`src/rtl/food_ctrl.sv`:
```
// Food placement sequencer: detects eating, keeps the score and searches for a
// food position that does not overlap the snake body before committing it.
module food_ctrl #(
  parameter int SEG_AW    = 5,
  parameter int SCORE_W   = 8,
  parameter int MAX_TRIES = 15
) (
  input  logic               clk,
  input  logic               rst,
  input  logic               move_tick,
  input  logic [7:0]         head_X,
  input  logic [7:0]         head_Y,
  input  logic [7:0]         food_X,
  input  logic [7:0]         food_Y,
  input  logic [7:0]         cand_X,
  input  logic [7:0]         cand_Y,
  input  logic [SEG_AW:0]    snake_len,
  output logic [SEG_AW-1:0]  seg_addr,
  input  logic [7:0]         seg_X,
  input  logic [7:0]         seg_Y,
  input  logic               game_over,
  output logic               grow,
  output logic               gen_food,
  output logic [7:0]         food_new_X,
  output logic [7:0]         food_new_Y,
  output logic               place_fail,
  output logic               busy,
  output logic [SCORE_W-1:0] score
);

  localparam int TRIES_W = ($clog2(MAX_TRIES + 1) > 4) ? $clog2(MAX_TRIES + 1) : 4;
  localparam logic [TRIES_W-1:0] TRIES_MAX = TRIES_W'(MAX_TRIES);

  typedef enum logic [1:0] {IDLE, CAPTURE, SCAN, COMMIT} state_t;

  state_t             state, state_n;
  logic [TRIES_W-1:0] tries, tries_n;
  logic [SEG_AW:0]    j, j_n, len_r, len_n;
  logic [7:0]         cap_X, cap_Y, cap_X_n, cap_Y_n;
  logic [SEG_AW-1:0]  seg_addr_n;
  logic [SCORE_W-1:0] score_n;
  logic [7:0]         food_new_X_n, food_new_Y_n;
  logic               grow_n, gen_food_n, place_fail_n, busy_n;
  logic               eat, cand_ok, seg_hit;

  assign eat     = move_tick && !game_over && (head_X == food_X) && (head_Y == food_Y);
  assign cand_ok = (cand_X >= 8'h11) && (cand_X <= 8'h89) &&
                   (cand_Y >= 8'h0B) && (cand_Y <= 8'h6D);
  // Read data is one cycle behind the address, so the first scan cycle has nothing to compare.
  assign seg_hit = (j != '0) && (seg_X == cap_X) && (seg_Y == cap_Y);

  always_comb begin
    state_n      = state;
    tries_n      = tries;
    j_n          = j;
    len_n        = len_r;
    cap_X_n      = cap_X;
    cap_Y_n      = cap_Y;
    seg_addr_n   = seg_addr;
    score_n      = score;
    busy_n       = busy;
    food_new_X_n = food_new_X;
    food_new_Y_n = food_new_Y;
    grow_n       = 1'b0;
    gen_food_n   = 1'b0;
    place_fail_n = 1'b0;
    case (state)
      IDLE: begin
        if (eat) begin
          grow_n  = 1'b1;
          score_n = (score == '1) ? score : score + 1'b1;
          tries_n = '0;
          busy_n  = 1'b1;
          state_n = CAPTURE;
        end
      end
      CAPTURE: begin
        if (game_over) begin
          busy_n  = 1'b0;
          state_n = IDLE;
        end else if (cand_ok) begin
          cap_X_n    = cand_X;
          cap_Y_n    = cand_Y;
          len_n      = (snake_len == '0) ? (SEG_AW+1)'(1) : snake_len;
          seg_addr_n = '0;
          j_n        = '0;
          tries_n    = tries + 1'b1;
          state_n    = SCAN;
        end
      end
      SCAN: begin
        // A move rewrites the body under the scan, so the attempt is discarded uncounted.
        if (game_over) begin
          busy_n  = 1'b0;
          state_n = IDLE;
        end else if (move_tick) begin
          tries_n = tries - 1'b1;
          state_n = CAPTURE;
        end else if (seg_hit && (tries < TRIES_MAX)) begin
          state_n = CAPTURE;
        end else if (seg_hit || (j == len_r)) begin
          gen_food_n   = 1'b1;
          place_fail_n = seg_hit;
          food_new_X_n = cap_X;
          food_new_Y_n = cap_Y;
          state_n      = COMMIT;
        end else begin
          j_n = j + 1'b1;
          if ({1'b0, seg_addr} != (len_r - 1'b1))
            seg_addr_n = seg_addr + 1'b1;
        end
      end
      COMMIT: begin
        busy_n  = 1'b0;
        state_n = IDLE;
      end
      default: state_n = IDLE;
    endcase
  end

  always_ff @(posedge clk or posedge rst) begin
    if (rst) state <= IDLE;
    else     state <= state_n;
  end

  always_ff @(posedge clk or posedge rst) begin
    if (rst) begin
      tries      <= '0;
      j          <= '0;
      len_r      <= (SEG_AW+1)'(1);
      cap_X      <= '0;
      cap_Y      <= '0;
      seg_addr   <= '0;
      score      <= '0;
      busy       <= 1'b0;
      grow       <= 1'b0;
      gen_food   <= 1'b0;
      place_fail <= 1'b0;
      food_new_X <= 8'h50;
      food_new_Y <= 8'h47;
    end else begin
      tries      <= tries_n;
      j          <= j_n;
      len_r      <= len_n;
      cap_X      <= cap_X_n;
      cap_Y      <= cap_Y_n;
      seg_addr   <= seg_addr_n;
      score      <= score_n;
      busy       <= busy_n;
      grow       <= grow_n;
      gen_food   <= gen_food_n;
      place_fail <= place_fail_n;
      food_new_X <= food_new_X_n;
      food_new_Y <= food_new_Y_n;
    end
  end

endmodule

```
`config.mk`:
```
export PLATFORM = asap7
export DESIGN_NAME = food_ctrl
export DESIGN_NICKNAME = d
export VERILOG_FILES = /design/src/rtl/food_ctrl.sv
export SDC_FILE = /design/constraint.sdc
export NUM_CORES = 1
export LEC_CHECK = 0
export ABC_CLOCK_PERIOD_IN_PS = 730
export BUFFER_PORTS_ARGS = -buffer_cell BUFx2_ASAP7_75t_R
export CORE_UTILIZATION = 30
export CORNER = WC
export CTS_BUF_LIST = BUFx16f_ASAP7_75t_R
export DETAILED_ROUTE_END_ITERATION = 7
export GPL_TIMING_DRIVEN = 0
export PLACE_DENSITY = 0.54
export SKIP_LAST_GASP = 1
export SLEW_MARGIN = 10
export SYNTH_ARGS = -nofsm -noshare
export SYNTH_HDL_FRONTEND = slang
export SYNTH_SLANG_ARGS = --single-unit
```
`constraint.sdc`:
```
# times in ps, capacitances in fF
create_clock -name clk -period 730 [get_ports clk]
set_input_delay 73 -clock clk [delete_from_list [all_inputs] [get_ports clk]]
set_output_delay 73 -clock clk [all_outputs]
set_load 2 [all_outputs]
```
==> results of run 1 <==
==> layout make-up <==
| class | count | area (µm²) | share of cell area (%) |
|---|---|---|---|
| Buffer | 16 | 1.41 | 1.79 |
| Clock buffer | 9 | 2.89 | 3.66 |
| Clock inverter | 7 | 0.539 | 0.684 |
| Inverter | 55 | 2.46 | 3.12 |
| Multi-Input combinational cell | 289 | 31.9 | 40.5 |
| Sequential cell | 67 | 25.4 | 32.2 |
| Tap cell | 104 | 3.03 | 3.84 |
| Tie cell | 67 | 2.93 | 3.71 |
| Timing Repair Buffer | 108 | 8.31 | 10.5 |
==> synthesized netlist by cell type (all sizes together) (10+ instances only) <==
master and count:
DFFASRHQN 67, INV 55, NAND2 50, OA21 42, OR3 25, XNOR2 22
XOR2 22, AND3 16, AO21 16, BUF 16, AND4 15, AND2 10
==> metrics by stage <==
stage	worst slack, ps	std cells	cell area (µm²)	utilization, %
2_1_floorplan	212	494	64.1	-
3_3_place_gp	65.2	704	74.9	37.4
3_5_place_dp	166	706	75.5	37.7
4_1_cts	163	722	78.9	39.4
5_1_grt	144	722	78.9	39.4
6_report	166	722	78.9	39.4
==> critical path, stage by stage (launching register included) <==
cell	delay [ps]
DFFASRHQNx1	126
XOR2x2	55
OR4x1	57
OR3x1	59
AOI21x1	28
AOI221x1	58
BUFx6f	59
OA211x2	62
OAI22x1	20
==> flip-flops by register name, indices dropped and copies added, names as in the netlist, 4 cells and up <==
| name | cells |
|---|---|
| len_r | 6 |
| j | 6 |
| seg_addr | 5 |
| food_new_X | 8 |
| tries | 4 |
| food_new_Y | 8 |
| cap_Y | 8 |
| score | 8 |
| cap_X | 8 |
==> power by group <==
| part | leakage (nW) | switching [mW] | internal [mW] | total, mW |
|---|---|---|---|---|
| sequential | 167 | 0.00166 | 0.0655 | 0.0673 |
| clock | 71.8 | 0.0403 | 0.0692 | 0.110 |
| combinational | 645 | 0.0122 | 0.0141 | 0.0269 |
| total | 883 | 0.0542 | 0.149 | 0.204 |
==> cells by family after synthesis <==
group	Yosys count	synth area share, %
AOI/OAI and AO/OA	93	16.9
xor gates and xnor gates	44	11.6
adders and majority gates	1	0.214
buffers and inverters	71	6.26
DFF	67	41.5
other	1	0.0714
and+or+nand+nor	151	23.4
==> layout by cell type, fill, tap and decap left out, drive strengths merged <==
| cell type | count |
|---|---|
| BUF | 133 |
| DFFASRHQN | 67 |
| TIEHI | 67 |
| INV | 62 |
| NAND2 | 50 |
| OA21 | 42 |
| OR3 | 25 |
| XOR2 | 22 |
| XNOR2 | 22 |
| AND3 | 16 |
| AO21 | 16 |
| AND4 | 15 |
| AND2 | 10 |
| NOR2 | 9 |
| OA211 | 8 |
| OR4 | 8 |
| AOI21 | 7 |
| OR2 | 6 |
| AND5 | 6 |
| OAI21 | 5 |
| OAI22 | 5 |
| AO32 | 3 |
| OR5 | 2 |
| NAND3 | 2 |
| NOR3 | 2 |
| OA31 | 2 |
| AOI22 | 1 |
| OA222 | 1 |
| AOI221 | 1 |
| AO221 | 1 |
| MAJ | 1 |
| AO22 | 1 |
==> layer usage <==
layer | track usage [%] | vias to the layer above | part of all wire, %
M1 | - | 1750 | -
M2 | 14.7 | 2521 | 41
M3 | 12.0 | 229 | 46
M4 | 2.78 | 59 | 8.5
M5 | 2.58 | 0 | 4.6
M6 | 0 | 0 | 0
M7 | 0 | - | 0
==> worst paths after layout <==
kind | cells past startpoint | end | startpoint
max | 8 | seg_addr[3]$_DFFE_PP0P_ | j[3]$_DFFE_PP0P_
min | 2 | score[5]$_DFFE_PP0P_ | rst
max reg2reg | 8 | seg_addr[3]$_DFFE_PP0P_ | j[3]$_DFFE_PP0P_
min reg2reg | 1 | score[7]$_DFFE_PP0P_ | score[7]$_DFFE_PP0P_
max in group asynchronous | 4 | food_new_X[6]$_DFFE_PP1P_ | rst
min in group clk | 2 | len_r[3]$_DFFE_PP0P_ | snake_len[3]
==> flow_summary.ini, run 1 <==
[grt]
grt_pass1_vias = 4442
gr-total-overflow = 0
grt_pass1_wl_um = 2190
grt_usage_pct = 6.51
grt_max_degree = 34

[detailed_routing]
wl_m2_um = 563
avgRoutedWirePerCell_um = 1.90
wl_m3_um = 627
viasPerCell = 6.31
drt_pass1_iterations = 4
wirelength_um = 1370
drt_iter0_drc = 109
route.detailed.drc = 0
ant_nets = 0
route.vias.total = 4559
wl_m4_um = 116

[die]
io-pin-count = 107
start_util_pct = 30.6
die_y_um = 16.3
rows = 52
die_x_um = 16.3
dieArea_um2 = 265
coreArea_um2 = 200

[power]
ir_drop_mv = 1.40
p_total_mw = 0.204
leakagePower_nw = 883
cellPowerDensity_nw_per_um2 = 2580

[layout]
fin_nets = 687
nFillCells = 995
area_growth_pct = 28.9
antennaDiodeCount = 0
drive_gt1_share_pct = 41.4

[setup_path]
start_kind = flip-flop
crit_arrival_ps = 591
critPathKind = reg -> reg
cp_data_required_time_ps = 758
r2r_slack_ps = 166
crit_path_end_kind = flip-flop
crit_fanout = 10

[synthesis]
synth.area.top_cells = DFFASRHQNx1, NAND2x1, OA21x2
syn-instance-count = 428
synth_top_cell_by_area = DFFASRHQNx1
synth_top_area_share_pct = 41.5
synthFlopType = DFFASRHQNx1
yosysUniqueCellTypes = 40
synth_seq_cells = 67
avgSynthCellArea_um2 = 0.143
seq_area_frac_synth_pct = 41.5
ys_async_sr_fraction_pct = 100
ys_warn_count = 1
syn-cell-area_um2 = 61.2

[timing]
timing.hold.ws_ps = 26.0
fin_worst_skew_ps = 4.70
tightest_slew_ps = 128
hold_viol_final = 0
slew_violations = 0
fmax_mhz = 1770
fin_setup_tns_ps = 0
finalSetupViolations = 0
period_share_pct = 77.2
min_period_ps = 564
maxSlewHeadroom_pct = 59.9
rsz0062_at_grt = false

[clock_network]
clock_latency_ps = 66
cts_root_buf = BUFx16f
htreeDepth = 3
cts_tree = done
ctsHoldBuffers = 0
cts.sinks = 67
cts_buffers = 9
post-cts-setup-buffers = 0
clockBufferDepth = 2
cts_resized = 0
clk_pin_slew_ps = 15

[placed_design]
gp_congestion = 0.553
post-dp-hpwl_um = 1090
portBuffers = 106

[worst_hold_path]
hp-class = in -> async

[run_status]
outcome = completed

[run]
maxCapViolCount = 0
No activity file was read; power rests on OpenSTA's default activity.
==> run 2, diff against run 1 <==
ABC_AREA = 1   (was default)
ABC_CLOCK_PERIOD_IN_PS = 540   (was 730)
PLACE_DENSITY = 0.53   (was 0.54)
clock period = 540 ps   (was 730 ps; I/O delays follow)
==> run 2 against run 1 <==
  * Synthesized cell count increased by 33%
  * Area after synthesis grew 23%
  * Sequential share of layout area down 5.0 points
  * Final cell count grew 21%
  * Non-clock buffer count is 1 lower
  * Combinational power grew to 11 times the previous value
  * Clock power rose by 35%
  * Power rose to 3.1 times the previous value
  * Sequential power rose to 2.6 times the previous value
  * Routed wire length up 13%
  * Critical endpoint is now seg_addr[1]$_DFFE_PP0P_
  * Largest power group is now combinational cells
==> flow_summary.ini, run 2 <==
[detailed_routing]
route.detailed.drc = 0
ant_nets = 0
wirelength_um = 1560
route.vias.total = 5125
drt_iter0_drc = 66
viasPerCell = 5.86
drt_pass1_iterations = 2
avgRoutedWirePerCell_um = 1.78

[clock_network]
post-cts-setup-buffers = 0
cts_resized = 0
clockBufferDepth = 2
clock_latency_ps = 66
clk_pin_slew_ps = 16
cts.sinks = 67
cts_root_buf = BUFx16f
cts_tree = done
cts_buffers = 9
htreeDepth = 3
ctsHoldBuffers = 0

[power]
p_int_mw = 0.372
cellPowerDensity_nw_per_um2 = 6760
switching_share_pct = 41.0
p_total_mw = 0.632
power_frac_comb_pct = 48.8
leakagePower_nw = 947
pwr-share-clk_pct = 23.5
ir_drop_mv = 2.74
seqPwrFrac_pct = 27.7
switchingPower_mw = 0.259

[grt]
gr-total-overflow = 0
grt_usage_pct = 6.06
grt_pass1_wl_um = 2460
grt_use_m2_pct = 13.4
grt_max_degree = 32
top_usage_layer = M2
grt_use_m4_pct = 2.45
gr-usage-m3_pct = 11.9
grt_pass1_vias = 4981

[setup_path]
cp_slowest_cell = DFFASRHQNx1
critPathBufInv = 3
path_delay_family = simple AND/OR/NAND/NOR gates
worst_r2r_path_depth = 10
crit_arrival_ps = 509
critPathKind = reg -> reg
start_kind = flip-flop
slowest_delay_ps = 118
timing.rr.end = seg_addr[1]$_DFFE_PP0P_
crit_path_frequent_cell = OAI21x1
cp_data_required_time_ps = 571
path_cells = INVx1, NOR2x1, BUFx3, AND3x1, NAND3x1, INVx1, NAND2x1, OAI21x1, OAI21x1, OAI21x1
r2r_slack_ps = 62
crit_path_end_kind = flip-flop
r2r-start = state[0]$_DFFE_PP0P_
crit_fanout = 10

[synthesis]
synth.area.top_cells = DFFASRHQNx1, OAI21x1, NOR2x1
synth_top_cell_by_area = DFFASRHQNx1
seq_area_frac_synth_pct = 33.7
synthTopCellsByCount = INVx1, OAI21x1, DFFASRHQNx1, NOR2x1, NAND2x1
ys_async_sr_fraction_pct = 100
syn-instance-count = 569
yosysUniqueCellTypes = 35
synth_top_area_share_pct = 33.7
synthFlopType = DFFASRHQNx1
syn-cell-area_um2 = 75.3
synth.most_common_cell = INVx1
synth_seq_cells = 67
avgSynthCellArea_um2 = 0.132
ys_warn_count = 1

[layout]
drive_gt1_share_pct = 33.2
stdcell_area_um2 = 93.4
layout_commonest_cell = BUFx2
regArea_um2 = 25.4
final_cell_mix = BUFx2, INVx1, OAI21x1
area_growth_pct = 24.0
stdcell_count = 875
antennaDiodeCount = 0
fin_nets = 828
multiInputGateArea_um2 = 43.7
nFillCells = 1307

[worst_hold_path]
hp-class = in -> async

[placed_design]
dp.cells = 859
post-dp-hpwl_um = 1300
gp_congestion = 0.584
pre_cts_ws_ps = 60.7
portBuffers = 106
place_area_um2 = 90.0

[run_status]
outcome = completed

[die]
coreArea_um2 = 248
start_util_pct = 30.4
die_y_um = 17.8
io-pin-count = 107
dieArea_um2 = 319
die_x_um = 17.8
rows = 58

[timing]
hold_viol_final = 0
fmax_mhz = 2090
period_share_pct = 88.6
fin_worst_skew_ps = 4.64
finalSetupViolations = 0
tightest_slew_ps = 106
rsz0062_at_grt = false
maxSlewHeadroom_pct = 66.8
slew_violations = 0
min_period_ps = 478
worst_slack_ps = 61.8

[run]
maxCapViolCount = 0
run 2: worst reg2reg max path, stage by stage, from the launching register on:
cell	delay [ps]
DFFASRHQNx1	118
INVx1	36
NOR2x1	30
BUFx3	56
AND3x1	52
NAND3x1	23
INVx1	20
NAND2x1	16
OAI21x1	49
OAI21x1	30
OAI21x1	15
run 2: worst max-delay path by stage:
stage	end	cells after the start	from	slack [ps]
3_5_place_dp	seg_addr[1]$_DFFE_PP0P_	10	state[0]$_DFFE_PP0P_	61
2_1_floorplan	food_new_X[4]$_DFFE_PP1P_	1	rst	59
3_3_place_gp	food_new_Y[1]$_DFFE_PP1P_	2	rst	-115
5_1_grt	seg_addr[1]$_DFFE_PP0P_	10	state[0]$_DFFE_PP0P_	42
6_report	seg_addr[1]$_DFFE_PP0P_	10	state[0]$_DFFE_PP0P_	62
4_1_cts	seg_addr[1]$_DFFE_PP0P_	10	state[0]$_DFFE_PP0P_	57
run 2: through the flow:
step | TNS, ps | hold WS (ps) | util (%)
after global routing | 0 | 3.09 | 37.7
after global placement | -788 | 87.5 | 36.1
final | 0 | 6.32 | 37.7
after floorplan | 0 | 64.6 | -
after CTS | 0 | 4.31 | 37.7
after detailed placement | 0 | 78.7 | 36.3
run 2: metal layers:
layer  share of wire [%]  routed length (µm)
M7                     0                   0
M6                     0                   0
M5                   3.1                  48
M4                   7.9                 123
M3                    48                 745
M2                    41                 636
run 2: area by class of cell:
| type | count | area share [%] |
|---|---|---|
| Inverter | 99 | 4.84 |
| Multi-Input combinational cell | 387 | 46.8 |
| Timing Repair Buffer | 108 | 8.90 |
| Buffer | 15 | 1.89 |
| Clock inverter | 7 | 0.578 |
| Tie cell | 67 | 3.14 |
| Clock buffer | 9 | 3.09 |
| Sequential cell | 67 | 27.2 |
| Tap cell | 116 | 3.62 |
run 2: power by group through the flow:
stage / Combinational (mW) / Sequential, mW / Clock, mW
global placement: 0.309 / 0.177 / 0
detailed placement: 0.310 / 0.177 / 0
finish: 0.308 / 0.175 / 0.148
global route: 0.325 / 0.178 / 0.155
CTS: 0.311 / 0.176 / 0.151
floorplan: 0.268 / 0.171 / 0
run 2: logic make-up (layout without fill, tap and decap cells):
kind of cell	after synthesis	count (layout)	share of synthesized area, %
xor gates and xnor gates	45	45	9.62
and+or+nand+nor	197	197	26.9
DFF	67	67	33.7
other	1	67	0.0580
buffers and inverters	114	238	8.28
AOI/OAI and AO/OA	145	145	21.4
==> run 3, diff against run 2 <==
CORE_UTILIZATION = 40   (was 30)
PLACE_DENSITY = default   (was 0.53)
PLACE_DENSITY_LB_ADDON = 0.25   (was default)
==> run 3 against run 2 <==
  * Final cell count is 1.8% lower
  * Routed wire length fell by 1.4%
  * Cell area decreased by 0.33%
  * Fmax is 0.20% lower
  * Sequential power about the same
  * Sequential share of layout area up 0.089 points
  * Non-clock buffer count stayed put
  * Register-to-register slack hardly changed
  * Sequential cell count unchanged
  * Hold slack got worse by 0.67 ps
==> flow_summary.ini, run 3 (same netlist as run 2, synthesis figures left out) <==
[grt]
grt_pass1_vias = 5333
grt_max_degree = 30
gr-total-overflow = 0
grt_pass1_wl_um = 2520
grt_usage_pct = 7.98

[layout]
antennaDiodeCount = 0
drive_gt1_share_pct = 33.2
fin_nets = 828
final_cell_mix = BUFx2, INVx1, OAI21x1
layout_commonest_cell = BUFx2
area_growth_pct = 23.5
utilization_pct = 50.5
nFillCells = 948

[die]
rows = 50
start_util_pct = 40.9
dieArea_um2 = 247
die_y_um = 15.7
die_x_um = 15.7
io-pin-count = 107
coreArea_um2 = 184

[clock_network]
post-cts-setup-buffers = 0
cts_resized = 0
ctsHoldBuffers = 0
clk_pin_slew_ps = 16
cts_root_buf = BUFx16f
clock_latency_ps = 66
htreeDepth = 3
cts.sinks = 67
cts_tree = done
clockBufferDepth = 2
cts_buffers = 9

[setup_path]
worst_r2r_path_depth = 9
critPathKind = reg -> reg
timing.rr.end = food_new_X[5]$_DFFE_PP0P_
r2r_slack_ps = 61
cp_data_required_time_ps = 569
crit_arrival_ps = 508
crit_path_end_kind = flip-flop
r2r-start = cap_Y[0]$_DFFE_PP0P_
crit_fanout = 10
start_kind = flip-flop

[timing]
fmax_mhz = 2090
maxSlewHeadroom_pct = 68.0
slew_violations = 0
period_share_pct = 88.7
fin_worst_skew_ps = 5.09
min_period_ps = 479
timing.hold.ws_ps = 5.65
tightest_slew_ps = 102
finalSetupViolations = 0
hold_viol_final = 0
rsz0062_at_grt = false

[run_status]
outcome = completed

[detailed_routing]
avgRoutedWirePerCell_um = 1.78
viasPerCell = 6.13
route.vias.total = 5267
ant_nets = 0
drt_pass1_iterations = 4
route.detailed.drc = 0
drt_iter0_drc = 88
wirelength_um = 1530

[power]
leakagePower_nw = 951
ir_drop_mv = 2.61
cellPowerDensity_nw_per_um2 = 6840

[worst_hold_path]
hp-class = in -> async

[run]
maxCapViolCount = 0

[placed_design]
portBuffers = 106
gp_congestion = 0.574
post-dp-hpwl_um = 1260
==> run 3: cell types whose count changed in the layout (fill, tap and decap cells not counted) <==
cell / delta
BUFx16f: +1
INVx6: +1
BUFx12f: -1
INVx4: -2
INVx5: +2
INVx2: -2
INVx3: +1
==> run 3: routing by layer <==
metal | up-vias | GRT usage, % | routed length (µm)
M1 | 2097 | - | -
M2 | 2858 | 17.3 | 601
M3 | 248 | 15.5 | 723
M4 | 64 | 3.37 | 139
M5 | 0 | 2.94 | 68
M6 | 0 | 0 | 0
M7 | - | 0 | 0
==> run 3: through the flow <==
stage / cell area [µm²] / cells / power [mW] / setup TNS (ps) / setup WS, ps
after floorplan: 78.2 / 635 / 0.440 / 0 / 59.3
after global placement: 88.9 / 841 / 0.482 / -690 / -101
after detailed placement: 89.6 / 843 / 0.486 / 0 / 65.2
after CTS: 93.1 / 859 / 0.640 / 0 / 61.0
after global routing: 93.1 / 859 / 0.662 / 0 / 43.0
final: 93.1 / 859 / 0.637 / 0 / 60.9
==> run 3: worst max path at each step <==
stage | startpoint | endpoint | slack, ps | cells past startpoint
3_5_place_dp | state[0]$_DFFE_PP0P_ | seg_addr[2]$_DFFE_PP0P_ | 65 | 10
4_1_cts | state[0]$_DFFE_PP0P_ | seg_addr[2]$_DFFE_PP0P_ | 61 | 10
3_3_place_gp | rst | len_r[0]$_DFFE_PP1P_ | -101 | 2
6_report | cap_Y[0]$_DFFE_PP0P_ | food_new_X[5]$_DFFE_PP0P_ | 61 | 9
5_1_grt | state[0]$_DFFE_PP0P_ | seg_addr[2]$_DFFE_PP0P_ | 43 | 10
2_1_floorplan | rst | food_new_X[4]$_DFFE_PP1P_ | 59 | 1
==> run 3: report_power, final <==
part / leakage, nW / internal (mW) / switching, mW
logic: 728 / 0.142 / 0.167
registers: 149 / 0.136 / 0.0387
clock network: 74.3 / 0.0949 / 0.0571
==> run 3: worst max-delay path: stages (launching register included) <==
cell,delay [ps]
DFFASRHQNx1,119
XOR2x2,64
NAND2x1,24
NOR2x1,28
NAND3x2,33
NOR3x2,31
NOR2x2,33
NAND2x2,41
BUFx12f,44
OAI21x1,19
==> run 3: area by class of cell <==
cell class / count / area (µm²) / share of cell area, %
multi-input cells: 387 / 43.7 / 46.9
flip-flops and latches: 67 / 25.4 / 27.3
repair buffers: 108 / 8.37 / 8.99
inverters: 99 / 4.52 / 4.86
tie cells: 67 / 2.93 / 3.15
well taps: 100 / 2.92 / 3.13
clock buffers: 9 / 2.89 / 3.10
plain buffers: 15 / 1.76 / 1.90
clock inverters: 7 / 0.642 / 0.689
